### config.mk
export PLATFORM = asap7
export DESIGN_NAME = rtc_bus_responder
export DESIGN_NICKNAME = d
export VERILOG_FILES = /design/src/rtl/rtc_bus_responder.sv
export SDC_FILE = /design/constraint.sdc
export NUM_CORES = 1
export LEC_CHECK = 0
export BUFFER_PORTS_ARGS = -buffer_cell BUFx2_ASAP7_75t_R
export CORE_ASPECT_RATIO = 1.25
export CORE_MARGIN = 1.5
export CORE_UTILIZATION = 45
export CORNER = WC
export CTS_CLUSTER_SIZE = 30
export DETAILED_ROUTE_END_ITERATION = 8
export GPL_ROUTABILITY_DRIVEN = 0
export PLACE_DENSITY = 0.71
export SLEW_MARGIN = 15
export SYNTH_ARGS = -nofsm -noshare
export SYNTH_HDL_FRONTEND = slang
export SYNTH_SLANG_ARGS = --single-unit
### constraint.sdc
# times in ps, capacitances in fF
create_clock -name clk -period 1130 [get_ports clk]
set_clock_uncertainty 15 [all_clocks]
set_input_delay 226 -clock clk [delete_from_list [all_inputs] [get_ports clk]]
set_output_delay 226 -clock clk [all_outputs]
set_load 1 [all_outputs]
### src/rtl/rtc_bus_responder.sv
// Bridges 68k bus cycles in the $DC0000-$DCFFFF window to one 16-bit SPI mode-0 frame each, terminated by DSACK0.
// Latency: strobe pin to DSACK0 low = 3 + 32*CLK_DIV clk cycles; DSACK0 high 3 cycles after AS rises, tristate 1 later.
// Backpressure: one transaction in flight; hits outside IDLE are ignored until AS has been seen high.
module rtc_bus_responder #(
    parameter int CLK_DIV = 4
) (
    input  logic        clk,
    input  logic        rst,
    input  logic [23:0] A,
    input  logic        RW,
    input  logic        AS,
    input  logic        DS,
    input  logic [7:0]  D_in,
    output logic [7:0]  D_out,
    output logic        D_oe,
    output logic        DSACK0,
    output logic        DSACK1,
    output logic        DSACK_oe,
    output logic        SPI2_CLK,
    output logic        SPI2_MOSI,
    input  logic        SPI2_MISO,
    output logic        SPI2_CS
);

    typedef enum logic [1:0] {
        IDLE,
        SHIFT,
        ACK,
        WAIT_NEG
    } state_t;

    localparam logic [3:0] DIV_LAST = 4'(CLK_DIV - 1);

    state_t      state_q, state_d;
    logic        as_meta_q, as_meta_d;
    logic        as_s_q, as_s_d;
    logic        ds_meta_q, ds_meta_d;
    logic        ds_s_q, ds_s_d;
    logic [3:0]  div_cnt_q, div_cnt_d;
    logic [4:0]  edge_cnt_q, edge_cnt_d;
    logic        sclk_q, sclk_d;
    logic        cs_n_q, cs_n_d;
    logic [15:0] tx_q, tx_d;
    logic [7:0]  rx_q, rx_d;
    logic        rw_q, rw_d;
    logic        gap_q, gap_d;
    logic        dsack0_q, dsack0_d;
    logic        dsack_oe_q, dsack_oe_d;
    logic        d_oe_q, d_oe_d;
    logic [7:0]  d_out_q, d_out_d;

    logic hit;
    logic unused_addr_bits;

    // Registers alias across A[15:6] and A[1:0].
    assign unused_addr_bits = ^{A[15:6], A[1:0]};
    assign hit = !as_s_q && !ds_s_q && (A[23:16] == 8'hDC);

    always_comb begin
        as_meta_d  = AS;
        as_s_d     = as_meta_q;
        ds_meta_d  = DS;
        ds_s_d     = ds_meta_q;
        state_d    = state_q;
        div_cnt_d  = div_cnt_q;
        edge_cnt_d = edge_cnt_q;
        sclk_d     = sclk_q;
        cs_n_d     = cs_n_q;
        tx_d       = tx_q;
        rx_d       = rx_q;
        rw_d       = rw_q;
        gap_d      = gap_q;
        dsack0_d   = dsack0_q;
        dsack_oe_d = dsack_oe_q;
        d_oe_d     = d_oe_q;
        d_out_d    = d_out_q;

        case (state_q)
            IDLE: begin
                // After an aborted frame, hold CS high one extra cycle before accepting a new hit.
                if (gap_q) begin
                    gap_d = 1'b0;
                end else if (hit) begin
                    state_d    = SHIFT;
                    cs_n_d     = 1'b0;
                    sclk_d     = 1'b0;
                    div_cnt_d  = 4'd0;
                    edge_cnt_d = 5'd0;
                    rw_d       = RW;
                    tx_d       = {RW, 3'b000, A[5:2], (RW ? 8'h00 : D_in)};
                end
            end
            SHIFT: begin
                if (div_cnt_q == DIV_LAST) begin
                    div_cnt_d  = 4'd0;
                    sclk_d     = !sclk_q;
                    edge_cnt_d = edge_cnt_q + 5'd1;
                    if (!sclk_q) begin
                        rx_d = {rx_q[6:0], SPI2_MISO};
                    end else begin
                        tx_d = {tx_q[14:0], 1'b0};
                        if (edge_cnt_q == 5'd31) begin
                            cs_n_d     = 1'b1;
                            edge_cnt_d = 5'd0;
                            if (!as_s_q) begin
                                state_d    = ACK;
                                dsack_oe_d = 1'b1;
                                dsack0_d   = 1'b0;
                                d_oe_d     = rw_q;
                                d_out_d    = rw_q ? rx_q : 8'h00;
                            end else begin
                                state_d = IDLE;
                                gap_d   = 1'b1;
                            end
                        end
                    end
                end else begin
                    div_cnt_d = div_cnt_q + 4'd1;
                end
            end
            ACK: begin
                if (as_s_q) begin
                    state_d  = WAIT_NEG;
                    dsack0_d = 1'b1;
                    d_oe_d   = 1'b0;
                    d_out_d  = 8'h00;
                end
            end
            WAIT_NEG: begin
                state_d    = IDLE;
                dsack_oe_d = 1'b0;
            end
            default: begin
                state_d = IDLE;
            end
        endcase
    end

    always_ff @(posedge clk) begin
        if (rst) begin
            state_q    <= IDLE;
            as_meta_q  <= 1'b1;
            as_s_q     <= 1'b1;
            ds_meta_q  <= 1'b1;
            ds_s_q     <= 1'b1;
            div_cnt_q  <= 4'd0;
            edge_cnt_q <= 5'd0;
            sclk_q     <= 1'b0;
            cs_n_q     <= 1'b1;
            tx_q       <= 16'h0000;
            rx_q       <= 8'h00;
            rw_q       <= 1'b0;
            gap_q      <= 1'b0;
            dsack0_q   <= 1'b1;
            dsack_oe_q <= 1'b0;
            d_oe_q     <= 1'b0;
            d_out_q    <= 8'h00;
        end else begin
            state_q    <= state_d;
            as_meta_q  <= as_meta_d;
            as_s_q     <= as_s_d;
            ds_meta_q  <= ds_meta_d;
            ds_s_q     <= ds_s_d;
            div_cnt_q  <= div_cnt_d;
            edge_cnt_q <= edge_cnt_d;
            sclk_q     <= sclk_d;
            cs_n_q     <= cs_n_d;
            tx_q       <= tx_d;
            rx_q       <= rx_d;
            rw_q       <= rw_d;
            gap_q      <= gap_d;
            dsack0_q   <= dsack0_d;
            dsack_oe_q <= dsack_oe_d;
            d_oe_q     <= d_oe_d;
            d_out_q    <= d_out_d;
        end
    end

    assign SPI2_CS   = cs_n_q;
    assign SPI2_CLK  = sclk_q;
    assign SPI2_MOSI = tx_q[15];
    assign DSACK0    = dsack0_q;
    assign DSACK1    = 1'b1;
    assign DSACK_oe  = dsack_oe_q;
    assign D_oe      = d_oe_q;
    assign D_out     = d_out_q;

endmodule

==> results of run 1 <==
## cell type report
type                    instances  share of cell area [%]
inverters                      41                    4.04
repair buffers                 44                    7.55
multi-input cells             189                    46.7
flip-flops and latches         54                    35.5
clock buffers                   6                    1.08
well taps                      78                    5.12
tie cells                       1                  0.0985
## placed cells by master (no fill, tap or decap)
master,count
AO21x1,17
AOI221x1,3
OA21x2,13
INVx1,41
AO31x2,1
OAI21x1,6
OR3x2,1
OR4x2,1
AOI21x1,14
AND3x1,6
OR5x2,1
OR2x2,5
AND4x1,4
AOI22x1,7
OA211x2,27
BUFx4f,1
NAND2x1,26
DFFHQNx1,54
AOI211x1,15
AND2x2,4
NOR2x1,10
AO221x1,1
BUFx6f,2
AND5x2,1
OR3x1,26
TIEHIx1,1
BUFx2,47
## final timing paths
path / slack [ps] / from / endpoint / depth (start not counted)
worst max register to register: 432 / state_q[0] / rx_q[0] / 5
worst max-delay path: 432 / state_q[0] / rx_q[0] / 5
worst min register to register: 52 / as_meta_q / as_s_q / 1
worst min-delay path: 52 / as_meta_q / as_s_q / 1
## power breakdown
part / total (uW) / switching (uW) / internal [uW] / leakage [uW]
combinational: 4.28 / 1.91 / 1.96 / 0.399
sequential: 44.6 / 0.108 / 44.3 / 0.140
clock: 17.8 / 13.0 / 4.84 / 0.00660
total: 66.7 / 15.0 / 51.2 / 0.545
## sequential cells by signal, summed over array words and instances (netlist names), 2 cells and up
name        flops
div_cnt_q       4
state_q         2
tx_q           16
edge_cnt_q      5
rx_q            8
D_out           8
## per-stage QoR
step                      total power [uW]  area [um2]  instances
after global routing                  68.2        44.4        413
after detailed placement              50.6        43.6        405
after CTS                             66.9        44.1        411
after floorplan                       49.2        40.9        317
final                                 66.7        44.4        413
after global placement                50.5        43.6        405
## kinds of logic after synthesis
logic type,after synthesis
AOI/OAI and AO/OA,104
buffers and inverters,73
DFF,54
other,1
and+or+nand+nor,85
## synthesized netlist by cell type, drive strengths merged
master	count	share of area (%)
AOI211	15	6.4
OR5	1	0.32
AOI21	14	4.0
OA21	13	3.2
AO31	1	0.57
OR3	27	5.8
AO221	1	0.36
AO21	17	3.6
AND2	4	0.86
AND5	1	0.71
AOI22	7	2.5
OR2	5	1.1
TIEHI	1	0.11
INV	41	4.4
NOR2	10	2.1
OR4	1	0.29
BUF	32	6.3
OA211	27	7.7
AND3	6	1.3
OAI21	6	1.7
AND4	4	1.0
NAND2	26	5.6
AOI221	3	1.5
DFFHQN	54	39
## metal layers
| layer | GRT usage [%] | vias up | part of all wire, % |
|---|---|---|---|
| M1 | - | 1122 | - |
| M2 | 11.3 | 1501 | 37 |
| M3 | 12.3 | 131 | 51 |
| M4 | 2.58 | 19 | 9.3 |
| M5 | 1.30 | 0 | 2.4 |
| M6 | 0 | 0 | 0 |
| M7 | 0 | - | 0 |
==> results.md, run 1 <==
- Die area: 157 um2
- Die W: 11.5 um
- PD cells: 1500 mW/mm2
- WHS: 52.2 ps
- Simple-gate area share of the yosys netlist: 19.0%
- Final setup violation count: 0
- Syn Nets: 355
- Port bufs: 39
- Pins Over Slew Limit: 0
- First-pass GRT wire length: 1200 um
- Slew margin rel.: 25.3%
- Max-cap violations: 0
- Sequential fraction of the synthesis area: 38.5%
- WL M4: 67 um
- Slowest cell on crit path: DFFHQNx1
- Synthesized area per cell: 0.129 um2
- Fin util: 49.7%
- CP endpoint kind: flip-flop
- Standard-cell row count: 39
- IO Pins: 53
- Hold-fix buffers, CTS: 0
- Syn Inst Count: 317
- Synthesized area: 40.9 um2
- Outcome: completed
- TritonRoute pass-1 iters: 3
- P&R area growth vs syn: 8.63%
- WL/cell: 1.75 um
- Post-synthesis compound-gate area fraction: 31.6%
- Number of fill cells in the layout: 482
- Startpoint types: flip-flop
- CTS root buf: BUFx2
- Worst hold path class: flip-flop to flip-flop
- Fmax: 1.43 GHz
- Worst path bufs/invs: 1
- Worst VDD drop: 0.574 mV
- Seq. cell area: 15.7 um2
- Vias in the first global route: 2,637
- Unrepaired setup endpoints after global routing: false
- Final setup margin: 432 ps
- Tcrit/Tclk final: 61.8%
- P_leak: 0.545 uW
- Clk buf depth: 2
- Synth unique cells: 28
- Largest family of logic cells by synthesized area: compound AO/OA/AOI/OAI gates
- CP Class: flip-flop to flip-flop
- Core box area: 89.3 um2
- Final HPWL DP: 496 um
- Synth warn: 1
- Crit Path Max Fanout: 25
- Clock-pin transition on the worst setup and hold timing paths: 67 ps
- Area of the multi-input gates: 20.7 um2
- Post-cts resize count: 0
- Nets: 374
- Post-synthesis register bit count: 54
- Least-Margin Pin Slew: 239 ps
- WL final: 723 um
- Via/cell ratio: 6.71
- Overflow after GRT: 0
- Via count: 2,773
- # H-tree levels: 2
- Total clock sinks: 54
- ANT nets after route: 0
- Crit-path max cell delay: 158 ps
- Die height: 13.7 um
- Cell mode on critical path: NAND2x1
- Proportion of layout cells with a drive suffix above 1: 31.0%
- Post-Route Setup TNS: 0 ps
- CTS tree: built
- Postcts setup bufs: 0
- Later-pin clock latency in the skew report: 85 ps
- Adder-cell share of the synthesized area: 0%
- Hold violation total from the final report: 0
- Post-synthesis xor/xnor area fraction: 0%
- Initial drt markers: 97
- Gr usage total: 5.66%
- WP data arrival: 748 ps
- Minimum clock period: 698 ps
- DRC errors left: 0
- Worst path required time: 1180 ps
- Pre-CTS WS: 445 ps
- CP delay by family, top: simple AND/OR/NAND/NOR gates
- WL M3: 368 um
- Initial Util: 45.8%
- M2 wire length: 269 um
- Crit path cell chain: INVx1 > AND5x2 > NAND2x1 > NAND2x1 > OA211x2
- Total CTS buffers: 5
- Largest net degree at the start of global routing: 32
- Diode count: 0
Note: power is estimated with default switching activity, not from simulation.
==> run 2, diff against run 1 <==
PLACE_DENSITY = 0.74   (was 0.71)
clock period = 620 ps   (was 1130 ps; I/O delays follow)
==> results.md, run 2 (synthesis gave the netlist of run 1 again) <==
- Minimum clock period: 527 ps (-171 ps)
- Crit path cell chain: NOR2x1 > AND5x2 > NAND2x1 > NAND2x1 > OA211x2
- Worst Hold Launch: AS
- Crit Path Max Fanout: 25 (unchanged)
- CP endpoint kind: flip-flop
- Standard-cell row count: 39 (unchanged)
- Most flops, register: tx_q
- Total clock sinks: 54 (unchanged)
- Gr usage total: 5.45% (-0.21 points)
- Tcrit/Tclk final: 85.1% (+23 points)
- ANT nets after route: 0 (unchanged)
- Vias in the first global route: 2,582 (-2.1%)
- Initial drt markers: 94 (-3.1%)
- WP data arrival: 575 ps (-173 ps)
- Clock-pin transition on the worst setup and hold timing paths: 73 ps (+6 ps)
- Reg2reg start: div_cnt_q[1]
- Post-cts resize count: 0 (unchanged)
- WL final: 687 um (-5.0%)
- Worst path required time: 668 ps (-512 ps)
- Unrepaired setup endpoints after global routing: false
- WL M4: 63 um (-6.0%)
- Highest routed layer: M5
- CP Class: flip-flop to flip-flop
- Pins Over Slew Limit: 0 (unchanged)
- Core box area: 89.3 um2 (unchanged)
- TritonRoute pass-1 iters: 5 (+2)
- Worst path bufs/invs: 0 (-1)
- PD cells: 2870 mW/mm2 (+91%)
- CP delay by family, top: simple AND/OR/NAND/NOR gates
- Later-pin clock latency in the skew report: 87 ps (+2 ps)
- R2r endpoint: rx_q[7]
- Largest net degree at the start of global routing: 26 (-19%)
- Slew margin rel.: 27.1% (+1.9 points)
- Startpoint types: flip-flop
- Worst hold path class: input port to flip-flop
- P_leak: 0.551 uW (+1.0%)
- Cell mode on critical path: NAND2x1
- First-pass GRT wire length: 1150 um (-4.0%)
- Port bufs: 39 (unchanged)
- CTS tree: built
- Diode count: 0 (unchanged)
- Worst VDD drop: 0.988 mV (+72%)
- Worst Hold Path EP: as_meta_q
- Nets: 375 (+0.27%)
- Hold violation total from the final report: 0 (unchanged)
- Final setup violation count: 0 (unchanged)
- Die area: 157 um2 (unchanged)
- Via count: 2,694 (-2.8%)
- Hold depth: 2 (+1)
- Initial Util: 45.8% (unchanged)
- Die height: 13.7 um (unchanged)
- Post-Route Setup TNS: 0 ps (unchanged)
- Overflow after GRT: 0 (unchanged)
- Number of fill cells in the layout: 455 (-5.6%)
- M2 wire length: 254 um (-5.6%)
- IO Pins: 53 (unchanged)
- Fin util: 50.0% (+0.23 points)
- Proportion of layout cells with a drive suffix above 1: 31.7% (+0.61 points)
- Slowest cell on crit path: AND5x2
- DRC errors left: 0 (unchanged)
- CTS root buf: BUFx2
- # H-tree levels: 2 (unchanged)
- Most frequent cells in the layout: 54 x DFFHQNx1, 51 x BUFx2, 41 x INVx1
- R2R Setup Slk: 93 ps (-339 ps)
- Fmax: 1.90 GHz (+32%)
- Max-cap violations: 0 (unchanged)
- Max reg flops: 16 (unchanged)
- Die W: 11.5 um (unchanged)
- Crit-path max cell delay: 122 ps (-36 ps)
- Outcome: completed
- Postcts setup bufs: 0 (unchanged)
- P&R area growth vs syn: 9.13%
- WL/cell: 1.65 um (-5.7%)
- Via/cell ratio: 6.48 (-3.5%)
- Hold-fix buffers, CTS: 0 (unchanged)
- Least-Margin Pin Slew: 233 ps (-5.95 ps)
- WL M3: 349 um (-5.2%)
- Final HPWL DP: 492 um (-0.73%)
- Clk buf depth: 2 (unchanged)
- Path depth of the worst reg2reg path: 5 (unchanged)
- Commonest non-fill, non-tap cell in the layout: DFFHQNx1
- Total CTS buffers: 5 (unchanged)
run 2: cell count changes in the layout (fill, tap and decap cells not counted):
cell    delta
BUFx6f     -2
BUFx10     +1
BUFx2      +4
run 2: per-stage QoR:
| stage | power [uW] | worst slack, ps | cell area [um2] | std cells | hold slack [ps] |
|---|---|---|---|---|---|
| 2_1_floorplan | 89.2 | 147 | 40.9 | 317 | 52.4 |
| 3_3_place_gp | 91.6 | 116 | 43.9 | 408 | 53.0 |
| 3_5_place_dp | 91.7 | 109 | 43.9 | 408 | 52.7 |
| 4_1_cts | 128 | 91.8 | 44.6 | 416 | 42.1 |
| 5_1_grt | 131 | 67.3 | 44.6 | 416 | 34.0 |
| 6_report | 128 | 92.6 | 44.6 | 416 | 42.2 |
run 2: area by class of cell:
cell class / count / area (um2) / share of cell area, %
flip-flops and latches: 54 / 15.7 / 35.3
tie cells: 1 / 0.0437 / 0.0980
clock buffers: 8 / 0.758 / 1.70
repair buffers: 45 / 3.28 / 7.35
well taps: 78 / 2.27 / 5.10
multi-input cells: 189 / 20.7 / 46.4
inverters: 41 / 1.79 / 4.02
run 2: report_power, final:
group	total, uW	internal [uW]	switching, uW	leakage [uW]
combinational	7.03	3.24	3.39	0.399
sequential	81.2	80.9	0.197	0.140
clock	39.9	15.3	24.5	0.0118
total	128	99.4	28.1	0.551
run 2: layer usage:
layer	vias up	track usage, %
M1	1126	-
M2	1430	10.9
M3	117	11.7
M4	21	2.45
M5	0	1.36
M6	0	0
M7	-	0
run 2: how the worst max path moves through the flow:
| stage | startpoint | end | slack (ps) | depth (start not counted) |
|---|---|---|---|---|
| 2_1_floorplan | edge_cnt_q[0] | D_out[6] | 147 | 6 |
| 3_3_place_gp | div_cnt_q[1] | rx_q[7] | 116 | 5 |
| 3_5_place_dp | div_cnt_q[1] | rx_q[7] | 109 | 5 |
| 4_1_cts | div_cnt_q[1] | rx_q[7] | 92 | 5 |
| 5_1_grt | div_cnt_q[1] | rx_q[7] | 67 | 5 |
| 6_report | div_cnt_q[1] | rx_q[7] | 93 | 5 |
==> run 3, diff against run 2 <==
ABC_AREA = 1   (was not set)
PLACE_DENSITY = 0.73   (was 0.74)
==> results.md, run 3 <==
- Worst path required time: 667 ps (about the same)
- Clk buf depth: 2 (unchanged)
- Share of the synthesized area in the top cell type: 34.3% (-4.2 points)
- Post-synthesis register bit count: 54 (unchanged)
- Startpoint types: flip-flop
- Total CTS buffers: 5 (unchanged)
- Pins Over Slew Limit: 0 (unchanged)
- Sequential fraction of the synthesis area: 34.3% (-4.2 points)
- Syn Inst Count: 360 (+14%)
- Vias in the first global route: 2,806 (+8.7%)
- Port bufs: 39 (unchanged)
- Crit Path Max Fanout: 11 (-56%)
- # H-tree levels: 2 (unchanged)
- Total clock sinks: 54 (unchanged)
- GR Util M2: 12.5% (+1.6 points)
- CP Class: flip-flop to flip-flop
- Clock-pin transition on the worst setup and hold timing paths: 43 ps (-30 ps)
- Hold violation total from the final report: 0 (unchanged)
- Initial drt markers: 74 (-21%)
- Later-pin clock latency in the skew report: 86 ps (-2 ps)
- Post-cts resize count: 0 (unchanged)
- Tcrit/Tclk final: 84.5% (-0.55 points)
- Most flops, register: tx_q
- Slew margin rel.: 33.8% (+6.7 points)
- Post-Route Setup TNS: 0 ps (unchanged)
- Diode count: 0 (unchanged)
- Max reg flops: 16 (unchanged)
- Worst VDD drop: 1.11 mV (+13%)
- WL/cell: 1.63 um (-1.5%)
- Max-cap violations: 0 (unchanged)
- Most frequent cells in the layout: 54 x DFFHQNx1, 54 x INVx1, 46 x BUFx2
- Unrepaired setup endpoints after global routing: false
- Post-synthesis async set-or-reset flop share: 0% (unchanged)
- Postcts setup bufs: 0 (unchanged)
- M3 usage: 11.1% (-0.62 points)
- Die W: 12.0 um (+4.4%)
- Core box area: 99.8 um2 (+12%)
- IO Pins: 53 (unchanged)
- First-pass GRT wire length: 1310 um (+14%)
- Seq. cell area: 15.7 um2 (unchanged)
- DRC errors left: 0 (unchanged)
- Via count: 2,953 (+9.6%)
- CP endpoint kind: flip-flop
- CTS tree: built
- Minimum clock period: 524 ps (-3.41 ps)
- Final HPWL DP: 580 um (+18%)
- TritonRoute pass-1 iters: 3 (-2)
- Synth warn: 1 (unchanged)
- Total power: 135 uW (+5.8%)
- WP data arrival: 571 ps (-4 ps)
- Initial Util: 46.0% (+0.21 points)
- Area of the multi-input gates: 24.7 um2 (+19%)
- Synthesized area per cell: 0.128 um2 (-1.1%)
- Hold-fix buffers, CTS: 0 (unchanged)
- P&R area growth vs syn: 9.33%
- Post-synth top flop: DFFHQNx1
- Number of fill cells in the layout: 532 (+17%)
- Worst hold path class: input port to flip-flop
- Least-Margin Pin Slew: 212 ps (-21.4 ps)
- Final instance area: 50.2 um2 (+13%)
- Post-DP Area: 49.3 um2 (+12%)
- Overflow after GRT: 0 (unchanged)
- PD cells: 2700 mW/mm2 (-6.0%)
- CTS root buf: BUFx4
- ANT nets after route: 0 (unchanged)
- Final setup violation count: 0 (unchanged)
- Nets: 427 (+14%)
- Gr usage total: 5.62% (+0.16 points)
- Final setup margin: 96.0 ps (+3.41 ps)
- Synthesized area: 45.9 um2 (+12%)
- Proportion of layout cells with a drive suffix above 1: 24.2% (-7.5 points)
- Outcome: completed
- Pre-CTS WS: 98.8 ps (-9.93 ps)
- Yosys top cell by area: DFFHQNx1
- Largest net degree at the start of global routing: 31 (+19%)
- WL final: 766 um (+11%)
- WHS: 52.6 ps (+10.5 ps)
- Syn Nets: 398 (+12%)
- Top cells by area, synth: DFFHQNx1 34%, NAND3x1 11%, OAI21x1 8.1%, AOI21x1 7.6%, NAND2x1 6.7%
- GR Util M4: 1.80% (-0.65 points)
- Die area: 172 um2 (+9.3%)
- Via/cell ratio: 6.27 (-3.2%)
- Standard-cell row count: 41 (+5.1%)
- Gr busiest metal: M2
- Fmax: 1.91 GHz (+0.65%)
- P_leak: 0.609 uW (+11%)
- Top cells by count, synth: 54 x DFFHQNx1, 54 x INVx1, 35 x NAND2x1, 32 x OAI21x1, 31 x NAND3x1
- Synth unique cells: 29 (+3.6%)
- Die height: 14.3 um (+4.7%)
-- run 3: cell count changes in the layout (fill, tap and decap cells not counted), moves of 16 or more --
cell / delta
NAND3x1: +31
OAI21x1: +26
OR3x1: -23
OA211x2: -19
AOI21x1: +16
-- run 3: worst paths after layout --
check             slack [ps]        end  startpoint  depth (start not counted)
setup / recovery          96   D_out[6]  state_q[0]                          8
hold / removal            53  ds_meta_q          DS                          2
setup reg to reg          96   D_out[6]  state_q[0]                          8
hold reg to reg           53     as_s_q   as_meta_q                          1
-- run 3: logic make-up (layout without fill, tap and decap cells) --
kind of cell	after synthesis	in the layout	synth area share [%]
compound gates	100	100	25.0
buf+inv	86	115	11.9
flops	54	54	34.3
other cells	1	1	0.0952
simple gates	119	119	28.7
-- run 3: metrics by stage --
stage / util, % / instances
3_5_place_dp: 49.4 / 464
6_report: 50.3 / 471
3_3_place_gp: 49.4 / 464
5_1_grt: 50.3 / 471
4_1_cts: 50.3 / 471
2_1_floorplan: - / 360
-- run 3: power by group --
group	internal, uW	total (uW)	switching [uW]
Clock	22.0	46.5	24.4
Sequential	80.7	81.1	0.238
Combinational	3.25	7.87	4.18
Total	106	135	28.9
-- run 3: cell type report --
type / instances / area share, %
Tie cell: 1 / 0.0871
Sequential cell: 54 / 31.4
Inverter: 60 / 5.66
Clock buffer: 7 / 1.83
Tap cell: 82 / 4.76
Timing Repair Buffer: 48 / 7.14
Multi-Input combinational cell: 219 / 49.2
-- run 3: critical path, cell delays in order, from the launching register on --
cell and delay (ps):
DFFHQNx1 123, BUFx2 60, INVx4 27, NAND2x1 23, NAND2x1 33, OAI21x1 79, INVx2 88, NAND3x1 28
AOI21x1 21
-- run 3: routing by layer --
| layer | wire, um | vias up |
|---|---|---|
| M1 | - | 1221 |
| M2 | 294 | 1583 |
| M3 | 387 | 123 |
| M4 | 56 | 26 |
| M5 | 28 | 0 |
| M6 | 0 | 0 |
| M7 | 0 | - |
